Note: the PDK is modified. The flow below ran on IHP SG13G2 with a modified .lib file, in which the cells' delays, pin capacitances and power were randomly rescaled. The results are therefore not those of the original IHP SG13G2. The other PDK files (.lef, .gds, wire RC) are unchanged.

### config.mk
export PLATFORM = ihp-sg13g2
export DESIGN_NAME = interrupt_controller
export DESIGN_NICKNAME = d
export VERILOG_FILES = /design/src/rtl/interrupt_controller.sv
export SDC_FILE = /design/constraint.sdc
export NUM_CORES = 1
export LEC_CHECK = 0
export ABC_CLOCK_PERIOD_IN_PS = 900
export BUFFER_PORTS_ARGS = -buffer_cell sg13g2_buf_1
export CORE_MARGIN = 30
export CORE_UTILIZATION = 42
export DETAILED_ROUTE_END_ITERATION = 10
export GPL_ROUTABILITY_DRIVEN = 0
export LIB_FILES = /design/modified/sg13g2_stdcell_typ_1p20V_25C.lib
export PLACE_DENSITY = 0.73
export SETUP_SLACK_MARGIN = 0.5
export SYNTH_ARGS = -nofsm -noshare
export SYNTH_HDL_FRONTEND = slang
export SYNTH_SLANG_ARGS = --single-unit
### constraint.sdc
create_clock -name Clock -period 0.9 [get_ports Clock]
set_input_delay 0.18 -clock Clock [delete_from_list [all_inputs] [get_ports Clock]]
set_output_delay 0.18 -clock Clock [all_outputs]
set_load 0.05 [all_outputs]
### src/rtl/interrupt_controller.sv
// Prioritising interrupt scheduler: edge-latched requests, mask, global enable,
// one non-nested in-service interrupt with handler vector generation.
module interrupt_controller #(
   parameter int          InterruptsNum = 4,
   parameter logic [31:0] VectorBase    = 32'h0000_0080,
   parameter logic [31:0] VectorStride  = 32'h0000_0008,
   localparam int         IdW           = (InterruptsNum > 1) ? $clog2(InterruptsNum) : 1
) (
   input  logic                     Clock,
   input  logic                     Clear,
   input  logic [InterruptsNum-1:0] IrqIn,
   input  logic                     MaskWe,
   input  logic [InterruptsNum-1:0] MaskIn,
   output logic [InterruptsNum-1:0] MaskOut,
   input  logic                     EiSet,
   input  logic                     DiSet,
   input  logic                     InstrBoundary,
   output logic                     IntReq,
   input  logic                     IntAck,
   input  logic                     Eoi,
   output logic [31:0]              VectorAddr,
   output logic [IdW-1:0]           ActiveId,
   output logic                     InService,
   output logic [InterruptsNum-1:0] Pending
);

   typedef enum logic [1:0] {IDLE, REQ, SERVICE} state_e;

   state_e                   state_q;
   logic [InterruptsNum-1:0] pending_q, pending_d;
   logic [InterruptsNum-1:0] mask_q;
   logic [InterruptsNum-1:0] irq_prev_q;
   logic [IdW-1:0]           active_id_q;
   logic                     ie_q, ie_d;

   logic [InterruptsNum-1:0] rise, elig, ackclr;
   logic [IdW-1:0]           winner;
   logic                     ack, eoi, withdraw;

   assign rise     = IrqIn & ~irq_prev_q;
   assign elig     = pending_q & mask_q;
   assign ack      = (state_q == REQ) && IntAck;
   assign eoi      = (state_q == SERVICE) && Eoi;
   assign withdraw = (state_q == REQ) && !IntAck && (!ie_q || !elig[active_id_q]);

   // Scan downwards so the lowest set index is the last (winning) assignment.
   always_comb begin
      winner = '0;
      for (int i = InterruptsNum - 1; i >= 0; i--) begin
         if (elig[i]) winner = IdW'(i);
      end
   end

   always_comb begin
      ackclr = '0;
      if (ack) ackclr[active_id_q] = 1'b1;
      pending_d = (pending_q & ~ackclr) | rise;
   end

   // Accepting a request always disables; ei/di override the implicit re-enable at EOI.
   always_comb begin
      ie_d = ie_q;
      if (eoi)   ie_d = 1'b1;
      if (EiSet) ie_d = 1'b1;
      if (DiSet) ie_d = 1'b0;
      if (ack)   ie_d = 1'b0;
   end

   always_ff @(posedge Clock) begin
      if (Clear) begin
         state_q     <= IDLE;
         pending_q   <= '0;
         mask_q      <= '0;
         irq_prev_q  <= '0;
         ie_q        <= 1'b0;
         active_id_q <= '0;
      end else begin
         pending_q  <= pending_d;
         irq_prev_q <= IrqIn;
         ie_q       <= ie_d;
         if (MaskWe) mask_q <= MaskIn;
         case (state_q)
            IDLE: begin
               if (InstrBoundary && ie_q && |elig) begin
                  state_q     <= REQ;
                  active_id_q <= winner;
               end
            end
            REQ: begin
               if (ack)           state_q <= SERVICE;
               else if (withdraw) state_q <= IDLE;
            end
            SERVICE: begin
               if (eoi) state_q <= IDLE;
            end
            default: state_q <= IDLE;
         endcase
      end
   end

   assign IntReq     = (state_q == REQ);
   assign InService  = (state_q == SERVICE);
   assign ActiveId   = active_id_q;
   assign VectorAddr = VectorBase + VectorStride * 32'(active_id_q);
   assign MaskOut    = mask_q;
   assign Pending    = pending_q;

endmodule
### ihp-sg13g2_excerpts/config.mk
# Some lines of ihp-sg13g2/config.mk
# The design's config.mk overrides what is set with ?=.
export DONT_USE_CELLS += \
sg13g2_lgcp_1 \
sg13g2_sighold \
sg13g2_slgcp_1 \
sg13g2_dfrbp_2
export CORE_MARGIN ?= 17.5
export PLACE_DENSITY ?= 0.65
export MIN_ROUTING_LAYER    ?= Metal2
export MAX_ROUTING_LAYER    ?= Metal5
### ihp-sg13g2_excerpts/tech.lef
# Some lines of ihp-sg13g2/lef/sg13g2_tech.lef
LAYER Metal2
  TYPE ROUTING ;
  DIRECTION VERTICAL ;
  PITCH 0.48 ;
  WIDTH 0.20 ;
END Metal2
LAYER Metal3
  TYPE ROUTING ;
  DIRECTION HORIZONTAL ;
  PITCH 0.42 ;
  WIDTH 0.20 ;
END Metal3
LAYER Metal4
  TYPE ROUTING ;
  DIRECTION VERTICAL ;
  PITCH 0.48 ;
  WIDTH 0.20 ;
END Metal4
LAYER Metal5
  TYPE ROUTING ;
  DIRECTION HORIZONTAL ;
  PITCH 0.42 ;
  WIDTH 0.20 ;
END Metal5
# Some lines of ihp-sg13g2/lef/sg13g2_stdcell.lef
SITE CoreSite
  CLASS CORE ;
  SIZE 0.48 BY 3.78 ;
END CoreSite
### ihp-sg13g2_excerpts/setRC.tcl
# Some lines of ihp-sg13g2/setRC.tcl
# Resistance in kohm and capacitance in pF, per um of wire. Final timing uses extracted values instead.
set_layer_rc -layer Metal2 -resistance 2.53519E-03 -capacitance 1.69121E-04
set_layer_rc -layer Metal3 -resistance 1.54329E-03 -capacitance 1.82832E-04
set_layer_rc -layer Metal4 -resistance 6.31424E-04 -capacitance 1.66454E-04
set_layer_rc -layer Metal5 -resistance 6.84051E-04 -capacitance 8.57431E-05
set_wire_rc -signal -resistance 2.07259E-03 -capacitance 1.73072E-04
set_wire_rc -clock -resistance 2.48603E-03 -capacitance 1.44812E-04
### ihp-sg13g2_excerpts/modified/cells.lib
/* modified .lib (not the original values) */
/* An excerpt, not the whole library; the values are the modified ones that the flow read. It holds,
   for a selection of cell families, the type with the most instances after synthesis of run 1. It
   also covers part of the worst setup path after layout of run 1. Delay tables are given for some
   arcs of that path, cut to the rows and columns near its slews and loads. Of an arc's conditions,
   only those that set its delay on the path are kept. The other tables are samples, cut to their
   first index points. Other cells, attributes and tables are omitted. */
/* /design/modified/sg13g2_stdcell_typ_1p20V_25C.lib (modified) */
library (sg13g2_stdcell_typ_1p20V_25C) {
  delay_model : table_lookup;
  capacitive_load_unit (1,pf);
  leakage_power_unit : "1pW";
  time_unit : "1ns";
  voltage_unit : "1V";
  nom_voltage : 1.2;
  power_lut_template (POWER_7x7ds1) {
    variable_1 : input_transition_time;
    variable_2 : total_output_net_capacitance;
  }
  lu_table_template (TIMING_DELAY_7x7ds1) {
    variable_1 : input_net_transition;
    variable_2 : total_output_net_capacitance;
  }
  power_lut_template (passive_POWER_7x1ds1) {
    variable_1 : input_transition_time;
  }
  cell (sg13g2_a21oi_1) {
    area : 9.072;
    cell_leakage_power : 219.796;
    pin (Y) {
      direction : "output";
      function : "!((A1*A2)+B1)";
      max_capacitance : 0.3;
      internal_power () {
        related_pin : "B1";
        rise_power (POWER_7x7ds1) {
          index_1 ("0.0186, 0.0966, 0.174");
          index_2 ("0.001, 0.0234");
          values ( \
            "0.00114649, 0.00137523", \
            "0.0011161, 0.00124801", \
            "0.00119482, 0.00120887" \
          );
        }
      }
    }
    pin (A1) {
      direction : "input";
      capacitance : 0.00259197;
    }
    pin (A2) {
      direction : "input";
      capacitance : 0.00262256;
    }
    pin (B1) {
      direction : "input";
      capacitance : 0.00247533;
    }
  }
  cell (sg13g2_a221oi_1) {
    area : 14.5152;
    pin (Y) {
      direction : "output";
      function : "!((A1*A2)+(B1*B2)+C1)";
      max_capacitance : 0.3;
      timing () {
        related_pin : "B2";
        timing_sense : negative_unate;
        timing_type : combinational;
        when : "(A1 * !A2 * B1 * !C1)";
        cell_rise (TIMING_DELAY_7x7ds1) {
          index_1 ("0.0186, 0.0966");
          index_2 ("0.001, 0.0234, 0.039");
          values ( \
            "0.0976758, 0.279279, 0.404179", \
            "0.124003, 0.307207, 0.43241" \
          );
        }
      }
    }
    pin (A1) {
      direction : "input";
      capacitance : 0.00255123;
    }
    pin (A2) {
      direction : "input";
      capacitance : 0.00258212;
    }
    pin (B1) {
      direction : "input";
      capacitance : 0.0025151;
    }
    pin (B2) {
      direction : "input";
      capacitance : 0.00259771;
    }
    pin (C1) {
      direction : "input";
      capacitance : 0.00245607;
    }
  }
  cell (sg13g2_buf_1) {
    area : 7.2576;
    cell_leakage_power : 126.865;
    pin (X) {
      direction : "output";
      function : "A";
      max_capacitance : 0.3;
      timing () {
        related_pin : "A";
        timing_sense : positive_unate;
        timing_type : combinational;
        cell_rise (TIMING_DELAY_7x7ds1) {
          index_1 ("0.0186, 0.0966");
          index_2 ("0.001, 0.0234");
          values ( \
            "0.0352876, 0.0818736", \
            "0.0589118, 0.105952" \
          );
        }
      }
      internal_power () {
        related_pin : "A";
        rise_power (POWER_7x7ds1) {
          index_1 ("0.0186, 0.0966, 0.174");
          index_2 ("0.001, 0.0234, 0.039");
          values ( \
            "0.00337151, 0.00361341, 0.0036072", \
            "0.0032114, 0.00340967, 0.00345499", \
            "0.00323381, 0.00337927, 0.00338435" \
          );
        }
      }
    }
    pin (A) {
      direction : "input";
      capacitance : 0.00239919;
    }
  }
  cell (sg13g2_dfrbpq_1) {
    area : 48.9888;
    cell_leakage_power : 1158.87;
    pin (Q) {
      direction : "output";
      function : "IQ";
      max_capacitance : 0.3;
    }
    pin (CLK) {
      direction : "input";
      capacitance : 0.00296356;
      internal_power () {
        rise_power (passive_POWER_7x1ds1) {
          index_1 ("0.0186, 0.0966");
          values ( \
            "0.0079537, 0.00767556" \
          );
        }
      }
    }
    pin (D) {
      direction : "input";
      capacitance : 0.00151899;
    }
    pin (RESET_B) {
      direction : "input";
      capacitance : 0.00544273;
    }
    ff (IQ,IQN) {
      clear : "RESET_B'";
      clocked_on : "CLK";
      next_state : "D";
    }
  }
  cell (sg13g2_dfrbpq_2) {
    area : 50.8032;
    pin (Q) {
      direction : "output";
      function : "IQ";
      max_capacitance : 0.6;
      timing () {
        related_pin : "CLK";
        timing_sense : non_unate;
        timing_type : rising_edge;
        cell_fall (TIMING_DELAY_7x7ds1) {
          index_1 ("0.0186, 0.0966");
          index_2 ("0.001, 0.0468");
          values ( \
            "0.200155, 0.275003", \
            "0.245248, 0.320009" \
          );
        }
      }
    }
    pin (CLK) {
      direction : "input";
      capacitance : 0.00297359;
    }
    pin (D) {
      direction : "input";
      capacitance : 0.00152291;
    }
    pin (RESET_B) {
      direction : "input";
      capacitance : 0.00548987;
    }
    ff (IQ,IQN) {
      clear : "RESET_B'";
      clocked_on : "CLK";
      next_state : "D";
    }
  }
  cell (sg13g2_inv_1) {
    area : 5.4432;
    cell_leakage_power : 92.6147;
    pin (Y) {
      direction : "output";
      function : "!(A)";
      max_capacitance : 0.3;
      timing () {
        related_pin : "A";
        timing_sense : negative_unate;
        timing_type : combinational;
        cell_rise (TIMING_DELAY_7x7ds1) {
          index_1 ("0.0186, 0.0966, 0.174");
          index_2 ("0.001, 0.0234");
          values ( \
            "0.0189195, 0.0781051", \
            "0.0366467, 0.117189", \
            "0.0455026, 0.148148" \
          );
        }
      }
    }
    pin (A) {
      direction : "input";
      capacitance : 0.00237998;
    }
  }
  cell (sg13g2_mux4_1) {
    area : 38.1024;
    cell_leakage_power : 748.61;
    pin (X) {
      direction : "output";
      function : "(A0*(!S0*!S1))+(A1*(S0*!S1))+(A2*(!S0*S1))+(A3*(S0*S1))";
      max_capacitance : 0.3;
      timing () {
        related_pin : "A0";
        timing_sense : positive_unate;
        timing_type : combinational;
        cell_rise (TIMING_DELAY_7x7ds1) {
          index_1 ("0.0186, 0.0966");
          index_2 ("0.001, 0.0234");
          values ( \
            "0.158117, 0.249751", \
            "0.196013, 0.287802" \
          );
        }
      }
    }
    pin (A0) {
      direction : "input";
      capacitance : 0.00258763;
    }
    pin (A1) {
      direction : "input";
      capacitance : 0.00256656;
    }
    pin (A2) {
      direction : "input";
      capacitance : 0.00258638;
    }
    pin (A3) {
      direction : "input";
      capacitance : 0.00264381;
    }
    pin (S0) {
      direction : "input";
      capacitance : 0.00767137;
    }
    pin (S1) {
      direction : "input";
      capacitance : 0.00466679;
    }
  }
  cell (sg13g2_nand2_1) {
    area : 7.2576;
    cell_leakage_power : 99.9321;
    pin (Y) {
      direction : "output";
      function : "!(A*B)";
      max_capacitance : 0.3;
      timing () {
        related_pin : "A";
        timing_sense : negative_unate;
        timing_type : combinational;
        cell_rise (TIMING_DELAY_7x7ds1) {
          index_1 ("0.0186, 0.0966, 0.174");
          index_2 ("0.001, 0.0234, 0.039");
          values ( \
            "0.0213549, 0.0816487, 0.12229", \
            "0.0410833, 0.121742, 0.163834", \
            "0.0509285, 0.15351, 0.200628" \
          );
        }
      }
    }
    pin (A) {
      direction : "input";
      capacitance : 0.00305909;
    }
    pin (B) {
      direction : "input";
      capacitance : 0.00315681;
    }
  }
  cell (sg13g2_nor2b_1) {
    area : 9.072;
    cell_leakage_power : 208.413;
    pin (Y) {
      direction : "output";
      function : "!(A+!B_N)";
      max_capacitance : 0.3;
    }
    pin (A) {
      direction : "input";
      capacitance : 0.00359588;
    }
    pin (B_N) {
      direction : "input";
      capacitance : 0.00278709;
    }
  }
  cell (sg13g2_nor4_2) {
    area : 21.7728;
    pin (Y) {
      direction : "output";
      function : "!(A+B+C+D)";
      max_capacitance : 0.6;
      timing () {
        related_pin : "A";
        timing_sense : negative_unate;
        timing_type : combinational;
        cell_rise (TIMING_DELAY_7x7ds1) {
          index_1 ("0.0186, 0.0966, 0.174");
          index_2 ("0.001, 0.0468, 0.078");
          values ( \
            "0.112316, 0.389975, 0.576199", \
            "0.138027, 0.416241, 0.603134", \
            "0.154847, 0.435971, 0.623075" \
          );
        }
      }
    }
    pin (A) {
      direction : "input";
      capacitance : 0.00708342;
    }
    pin (B) {
      direction : "input";
      capacitance : 0.00703211;
    }
    pin (C) {
      direction : "input";
      capacitance : 0.00697663;
    }
    pin (D) {
      direction : "input";
      capacitance : 0.00680678;
    }
  }
  cell (sg13g2_o21ai_1) {
    area : 9.072;
    cell_leakage_power : 263.411;
    pin (Y) {
      direction : "output";
      function : "!((A1+A2)*B1)";
      max_capacitance : 0.3;
      timing () {
        related_pin : "B1";
        timing_sense : negative_unate;
        timing_type : combinational;
        when : "(!A1 * A2)";
        cell_fall (TIMING_DELAY_7x7ds1) {
          index_1 ("0.0186, 0.0966, 0.174");
          index_2 ("0.001, 0.0234");
          values ( \
            "0.0268686, 0.11037", \
            "0.0451605, 0.145116", \
            "0.0548737, 0.174819" \
          );
        }
      }
    }
    pin (A1) {
      direction : "input";
      capacitance : 0.00364127;
    }
    pin (A2) {
      direction : "input";
      capacitance : 0.00360785;
    }
    pin (B1) {
      direction : "input";
      capacitance : 0.0034664;
    }
  }
  cell (sg13g2_or2_2) {
    area : 10.8864;
    cell_leakage_power : 349.688;
    pin (X) {
      direction : "output";
      function : "(A+B)";
      max_capacitance : 0.6;
      timing () {
        related_pin : "A";
        timing_sense : positive_unate;
        timing_type : combinational;
        cell_rise (TIMING_DELAY_7x7ds1) {
          index_1 ("0.0186, 0.0966, 0.174");
          index_2 ("0.001, 0.0468");
          values ( \
            "0.0512646, 0.106404", \
            "0.0832539, 0.138985", \
            "0.105107, 0.162488" \
          );
        }
      }
    }
    pin (A) {
      direction : "input";
      capacitance : 0.00248065;
    }
    pin (B) {
      direction : "input";
      capacitance : 0.00230647;
    }
  }
  cell (sg13g2_tiehi) {
    area : 7.2576;
    cell_leakage_power : 72.002;
    pin (L_HI) {
      direction : "output";
      function : "1";
    }
  }
}
(results with the modified .lib)
# --- After elaboration in Yosys (flattened, before gate mapping) ---
# Cells that the tools add are included.
word_totals:
  reg_bits: 17
  latchBits: 0
  ram_bits: 0
  rom_bits: 0
  input_bits: 16
  out_inout_bits: 44
  word_cells: 53
  mem_count: 0
classes:
  n_addsub: 1
  multipliers: 0
  div_mod_pow: 0
  order_cmp: 2
  eq_ne: 5
  n_shift: 0
  muxes: 16
  bitwise: 6
  n_reduce_logical: 17
ops:
  columns: ["cell", "count"]
  rows:
  - ["2-to-1 mux 2 bit", 8]
  - ["AND 4 bit", 3]
  - ["adder 8 x 5 -> 9 bit (first input constant)", 1]
  - ["NOT 4 bit", 2]
  - ["logical AND 1 bit", 7]
  - ["case mux 2 bit (3 select lines)", 1]
  - ["2-to-1 mux 1 bit", 4]
  - ["2-to-1 mux 4 bit", 1]
  - ["OR 4 bit", 1]
  - ["OR reduction 4 bit", 1]
  - ["logical NOT 1 bit", 3]
  - ["less-than comparator 2 x 3 -> 1 bit (second input constant)", 1]
  - ["!= test 3 x 1 -> 1 bit (second input constant)", 1]
  - ["AND reduction 3 bit", 1]
  - ["OR reduction 3 bit", 1]
  - ["binary-select mux 1 bit (select 2 bit)", 1]
  - ["demux 1 bit (select 2 bit)", 1]
  - ["== test 2 x 1 -> 1 bit (second input constant)", 1]
  - ["== test 2 bit (second input constant)", 1]
  - [">= comparator 2 x 1 -> 1 bit (second input constant)", 1]
  - ["logical NOT 2 bit", 1]
  - ["!= test 2 x 1 -> 1 bit (second input constant)", 1]
  - ["!= test 2 bit (second input constant)", 1]
  - ["AND reduction 2 bit", 1]
  - ["other kinds (2)", 2]

# --- Longest topological paths before layout ---
# Gate-level depths: netlist of run 1.
depth:
  word_depth: 9
  mapped_depth: 4
  ltp_nobuf: 4

# --- Least setup slack after synthesis of run 1 ---
# Ideal clock, no wire load.
synth_path:
  kind: "register -> register"
  start: "register state_q[1]"
  end: "register ie_q"
  setup_time_ns: 0.169
  t_arrival_ns: 0.899
  t_required_ns: 0.731
  path_slack_ns: -0.168
  stages_incl_launch_ff: 4
  path_buffers: 0
  period_less_slack_ns: 1.068
  path_cell_list: "dfrbpq_1 nor2b_1 a21oi_1 nor4_1"
synth_via:
  elab_chain_cells: 3
  word_cells_on_any_way: 6
  cone_classes: "2 x eq/ne; 4 x reduce/logical"
synth_lines:
  columns: ["item", "line_no", "source"]
  rows:
  - ["start: declaration", "29", "state_e state_q;"]
  - ["start signal: assignment", "71", "state_q <= IDLE;"]
  - ["start signal: assignment", "85", "state_q <= REQ;"]
  - ["start signal: assignment", "90", "if (ack) state_q <= SERVICE;"]
  - ["== test 2 bit", null, null]
  - ["via InService", "23", "output logic InService,"]
  - ["logical AND 1 bit", "43", "assign eoi = (state_q == SERVICE) && Eoi;"]
  - ["nonzero test 2 bit (no line)", null, null]
  - ["end signal: assignment", "80", "ie_q <= ie_d;"]
  - ["end: declaration", "34", "logic ie_q, ie_d;"]
# The timed path passes the listed nets, and every way through them passes these cells.
# A chain may end at the register's enable or synchronous reset.

# --- Worst setup path in the final report of run 1 ---
layout_path:
  start: "register state_q[0]"
  end: "register active_id_q[1], in the netlist ActiveId[1]"
layout_via:
  elab_chain_cells: 2
layout_lines:
  columns: ["item", "line_no", "source"]
  rows:
  - ["logical NOT 2 bit", "82", "case (state_q)"]
  - ["AND reduction 2 bit (no line)", null, null]
  - ["end signal: assignment", "86", "active_id_q <= winner;"]
  - ["end: declaration", "33", "logic [IdW-1:0] active_id_q;"]
# Every way passes these cells.

# --- Cells and area after synthesis of run 1, for the excerpt's cell types ---
synth_cell_usage:
  columns: ["cell_type", "count", "area_um2"]
  rows:
  - ["buf_1", 34, 246.8]
  - ["dfrbpq_1", 17, 832.8]
  - ["a21oi_1", 11, 99.8]
  - ["nand2_1", 11, 79.8]
  - ["nor2b_1", 6, 54.4]
  - ["o21ai_1", 5, 45.4]
  - ["inv_1", 3, 16.3]
  - ["a221oi_1", 2, 29.0]
  - ["mux4_1", 1, 38.1]
  - ["nor4_2", 1, 21.8]
  - ["or2_2", 1, 10.9]
  - ["tiehi", 1, 7.3]
  - ["types not in the excerpt (9)", 19, 194.1]
  - ["total", 112, 1676.5]

# --- Cell delays on the worst setup path of the routed design of run 1 ---
# Loads are pin plus wire capacitance. Wire resistance can move a delay away from a plain table lookup.
layout_launch:
  kind: "register -> register"
  launch_clk_at_ns: 0.1278
layout_arcs:
  columns: ["cell_type", "pins", "edge_in_out", "wire_delay_in_ns", "in_slew_ns", "output_load_pF", "cell_delay_ns"]
  rows:
  - ["dfrbpq_2", "CLK -> Q", "rise -> fall", 0.0000, 0.0391, 0.0157, 0.2360]
  - ["nor4_2", "A -> Y", "fall -> rise", 0.0001, 0.0443, 0.0115, 0.1844]
  - ["o21ai_1", "B1 -> Y", "rise -> fall", 0.0001, 0.1553, 0.0118, 0.1078]
  - ["a221oi_1", "B2 -> Y", "fall -> rise", 0.0002, 0.0875, 0.0072, 0.1720]
layout_capture:
  t_arrival_ns: 0.8283
  t_required_ns: 0.8506
  path_slack_ns: 0.0223

(results with the modified .lib)
==> flow_summary.json, run 1 <==
{
  "hp-class": "in2reg",
  "drc": 0,
  "rsz0062_at_grt": "true",
  "path_cells": "nor4_2 > o21ai_1 > a221oi_1",
  "r2r-start": "state_q[0]",
  "hold_violations": 0,
  "worst_r2r_path_depth": 3,
  "cts_tree": "built",
  "synth_warnings": 1,
  "drt_iter0_markers": 57,
  "drtAntennaViolNets": 0,
  "clk_path_buf_depth": 2,
  "drt_first_pass_iters": 4,
  "grt_pass1_vias": 890,
  "worstHoldEndpoint": "ie_q",
  "fmax_mhz": 1140,
  "die_y_um": 123,
  "drv_fanout": 0,
  "min_period_ps": 878,
  "mostFrequentLayoutCell": "buf_1",
  "finalInstanceArea_um2": 2680,
  "areaGrowthSynthToFinish_pct": 59.8,
  "endpoint_kind": "flip-flop",
  "fp-row-count": 16,
  "start_util": 0.441,
  "slew_headroom": 0.938,
  "worstMarginPinSlew_ps": 155,
  "die_area_um2": 15200,
  "cp_top_family": "compound AO/OA/AOI/OAI gates",
  "grt_max_degree": 9,
  "ys_seq_elements": 17,
  "startpoint": "state_q[0]",
  "crit_slowest_cell": "dfrbpq_2",
  "die_w_um": 123,
  "leakagePower_nw": 128,
  "cts_sinks": 17,
  "holdPathStages": 2,
  "ctsHtreeMaxLevel": 2,
  "irDropWorstVdd_uv": 5050,
  "numCtsBuffers": 5,
  "maxSlewViolCount": 0,
  "hpwlAfterDp_um": 3700,
  "finalSetupViolations": 0,
  "ys.flop_type": "dfrbpq_1",
  "rr_endpoint": "ActiveId[1]",
  "power_density_nw_per_um2": 509,
  "coreArea_um2": 3800,
  "grt_overflow": 0,
  "cts_root_buf": "buf_2",
  "crit_buf_inv": 0,
  "numPortBuffers": 29,
  "clock_latency_ps": 130,
  "cpPeakStageDelay_ps": 240,
  "fin_crit_sh": 0.975,
  "cap_violations": 0,
  "cp_max_fo": 3,
  "cp.arrival_ps": 830,
  "tap-cell-count": 0,
  "drt-vias-per-instance": 4.49,
  "synth_seq_area_share": 0.497,
  "clk_pin_slew_ps": 40,
  "drive_gt1_frac": 0.335,
  "holdCritStartpoint": "DiSet",
  "vias": 871,
  "cp.required_ps": 850,
  "antenna_found_initial": 0,
  "fin_skew_ps": 4.11,
  "grt_pass1_wl_um": 6800,
  "synth_area_per_cell_um2": 15.0,
  "worst_setup_path_start_kind": "flip-flop",
  "critPathKind": "reg2reg",
  "postRouteWirelength_um": 5010,
  "syn_area_um2": 1680,
  "placed_area_um2": 2040,
  "synth_cell_types": 21,
  "status": "finished clean",
  "r2r_setup_slack_ps": 20,
  "grt_usage": 0.0431,
  "fin_util": 0.705,
  "synth_cells": 112,
  "nets": 209,
  "n_antenna_cell": 0,
  "most-common-layout-cells": "buf_1 (36), tielo (29), buf_2 (19), tiehi (18), dfrbpq_2 (13)",
  "io_pins": 60,
  "detail_route.wl_per_cell_um": 25.8,
  "p_total_mw": 1.37
}
==> synth_stat cells (2+ instances only) <==
master | instances | area (um2)
a21oi_1 | 11 | 99.8
a221oi_1 | 2 | 29.0
buf_1 | 34 | 247
dfrbpq_1 | 17 | 833
inv_1 | 3 | 16.3
nand2_1 | 11 | 79.8
nand2b_1 | 10 | 90.7
nand3b_1 | 2 | 25.4
nor2b_1 | 6 | 54.4
o21ai_1 | 5 | 45.4
==> worst max-delay path by stage <==
stage | slack, ps | endpoint | cells after the start
2_1_floorplan | -50 | Pending[2] | 4
4_1_cts | 70 | Pending[0] | 4
6_report | 20 | ActiveId[1] | 3
5_1_grt | 0.9 | ActiveId[1] | 3
3_3_place_gp | 40 | ActiveId[0] | 4
3_5_place_dp | 40 | ActiveId[0] | 4
==> cell type report <==
cell class,instances,area [um2]
fillers,170,1120
multi-input cells,55,619
tie cells,47,341
clock buffers,8,72.6
flip-flops and latches,17,856
repair buffers,63,764
inverters,4,27.2
==> timing repair <==
action / in CTS / in global routing
setup buffers: 23 / 7
hold buffers: 0 / 0
pin swaps: 15 / 5
resized for setup: 54 / 10
cloned: 0 / 0
endpoints found under the setup margin: 31 / 28
==> power by group <==
| group | internal [mW] | switching [mW] | total [mW] |
|---|---|---|---|
| Combinational | 0.0619 | 0.242 | 0.304 |
| Clock | 0.103 | 0.174 | 0.277 |
| Sequential | 0.768 | 0.0163 | 0.784 |
| Total | 0.933 | 0.433 | 1.37 |
==> state kept, by name (all words and copies together), names as in the netlist <==
signal      flops
Pending         4
state_q         2
ie_q            1
irq_prev_q      4
ActiveId        2
MaskOut         4
==> layer usage <==
layer	GRT usage	part of all wire	vias up	wire (um)
Metal1	-	-	462	-
Metal4	0	0.036	0	180
Metal5	0	0	-	0
Metal2	0.113	0.56	379	2820
Metal3	0.0646	0.40	30	2010
==> cell families after synthesis <==
kind of cell	synth area share
buf+inv	0.163
simple gates	0.194
compound gates	0.104
flops	0.497
mux	0.0335
other cells	0.00866
==> metrics by stage <==
step	hold slack (ps)	worst slack [ps]	setup TNS [ps]	instances
6_report	170	22.3	0	194
5_1_grt	150	0.857	0	194
4_1_cts	147	71.5	0	187
3_5_place_dp	298	38.8	0	156
3_3_place_gp	300	39.3	0	156
2_1_floorplan	250	-49.8	-211	157
Note: power is estimated with default switching activity, not from simulation.
==> run 2: changes to the inputs <==
Settings changed: BUFFER_PORTS_ARGS -buffer_cell sg13g2_buf_1 to not set, DONT_BUFFER_PORTS set to 1, PLACE_DENSITY 0.73 to 0.55.
(results with the modified .lib)
==> flow_summary.json, run 2 (synthesis gave the netlist of run 1 again) <==
{
  "status": "finished clean",
  "numCtsBuffers": 5,
  "worstMarginPinSlew_ps": 147,
  "io_pins": 60,
  "path_cells": "nor2b_2 > buf_1 > buf_8",
  "grt_pass1_vias": 795,
  "postCtsHoldBufs": 0,
  "fin_crit_sh": 0.960,
  "die_w_um": 123,
  "antenna_found_initial": 0,
  "grt_max_degree": 19,
  "coreArea_um2": 3800,
  "fmax_mhz": 1160,
  "cp_max_fo": 5,
  "die_y_um": 123,
  "hpwlAfterDp_um": 3550,
  "internal_power_uw": 919,
  "finalSetupViolations": 0,
  "crit_slowest_cell": "dfrbpq_2",
  "fin_skew_ps": 3.65,
  "clk_path_buf_depth": 2,
  "holdPathStages": 1,
  "rsz0062_at_grt": "true",
  "mostFrequentLayoutCell": "tielo",
  "n_antenna_cell": 0,
  "slew_headroom": 0.942,
  "drt-vias-per-instance": 4.48,
  "worst_r2r_path_depth": 5,
  "grt_usage": 0.0407,
  "drtAntennaViolNets": 0,
  "start_util": 0.441,
  "tns_ps": 0,
  "drt_iter0_markers": 33,
  "cts_sinks": 17,
  "detail_route.wl_per_cell_um": 27.6,
  "cpPeakStageDelay_ps": 240,
  "fp-row-count": 16,
  "crit_buf_inv": 2,
  "maxSlewViolCount": 0,
  "crit_cells": 3,
  "clk_pin_slew_ps": 40,
  "cp_top_family": "flip-flops",
  "postRouteWirelength_um": 4550,
  "cp.required_ps": 720,
  "irDropWorstVdd_uv": 3510,
  "drc": 0,
  "dp_cells": 135,
  "p_clk_frac": 0.213,
  "comb_power_share": 0.200,
  "hp-class": "in2reg",
  "final_cells": 165,
  "p_sw_frac": 0.311,
  "areaGrowthSynthToFinish_pct": 44.0,
  "leakagePower_nw": 139,
  "cp.arrival_ps": 680,
  "grt_pass1_wl_um": 6410,
  "power.switching_uw": 414,
  "worst_setup_path_start_kind": "flip-flop",
  "cap_violations": 0,
  "endpoint_kind": "primary output",
  "drive_gt1_frac": 0.382,
  "vias": 739,
  "critPathKind": "reg2out",
  "clock_latency_ps": 130,
  "numPortBuffers": 0,
  "drv_fanout": 0,
  "nets": 180,
  "cts_tree": "built",
  "die_area_um2": 15200,
  "seq_power_share": 0.587,
  "drt_first_pass_iters": 4,
  "power_density_nw_per_um2": 552,
  "ctsHtreeMaxLevel": 2,
  "tap-cell-count": 0,
  "cts_root_buf": "buf_2",
  "min_period_ps": 864,
  "grt_overflow": 0,
  "most-common-layout-cells": "tielo (29), tiehi (18), buf_2 (18), dfrbpq_2 (13)",
  "hold_violations": 0
}
## run 2: cell types whose count changed in the layout (fill, tap and decap cells not counted), sizes merged
cell  before  now
buf       71   42
## run 2: final cells by class
| class | count | area [um2] |
|---|---|---|
| Fill cell | 201 | 1390 |
| Inverter | 4 | 27.2 |
| Tie cell | 47 | 341 |
| Sequential cell | 17 | 856 |
| Multi-Input combinational cell | 55 | 628 |
| Clock buffer | 8 | 72.6 |
| Timing Repair Buffer | 34 | 490 |
## run 2: metrics by stage
step	util	hold slack [ps]	total power [mW]	cell area, um2	setup WS (ps)
finish	0.635	102	1.33	2410	35.7
global route	0.635	91.2	1.40	2410	-14.2
CTS	0.600	97.3	1.33	2280	34.9
detailed placement	0.497	251	1.01	1890	36.0
global placement	0.497	248	1.00	1890	41.2
floorplan	-	250	1.01	2120	-49.8
## run 2: routing by layer
metal | wire [um] | GRT usage | share of wire
Metal5 | 0 | 0 | 0
Metal2 | 2720 | 0.109 | 0.60
Metal3 | 1780 | 0.0589 | 0.39
Metal4 | 50 | 0.000296 | 0.011
## run 2: power groups by stage
stage | clock (mW) | sequential, mW | combinational [mW]
after floorplan | 0 | 0.827 | 0.185
after global placement | 0 | 0.789 | 0.216
after detailed placement | 0 | 0.790 | 0.217
after CTS | 0.298 | 0.784 | 0.245
after global routing | 0.332 | 0.782 | 0.285
final | 0.284 | 0.782 | 0.267
## run 2: path summary, 6_finish.rpt
kind                               startpoint         end  slack (ps)
worst max-delay path               state_q[0]      IntReq          40
worst min-delay path                    Clear  MaskOut[0]         100
worst max register to register     state_q[0]  Pending[0]          40
worst min register to register  irq_prev_q[0]  Pending[0]         340
## run 2: timing repair
action	CTS	global route
pin swaps	15	8
gates resized for setup	39	15
gates cloned	0	0
setup endpoints to repair	27	27
setup buffers	15	7
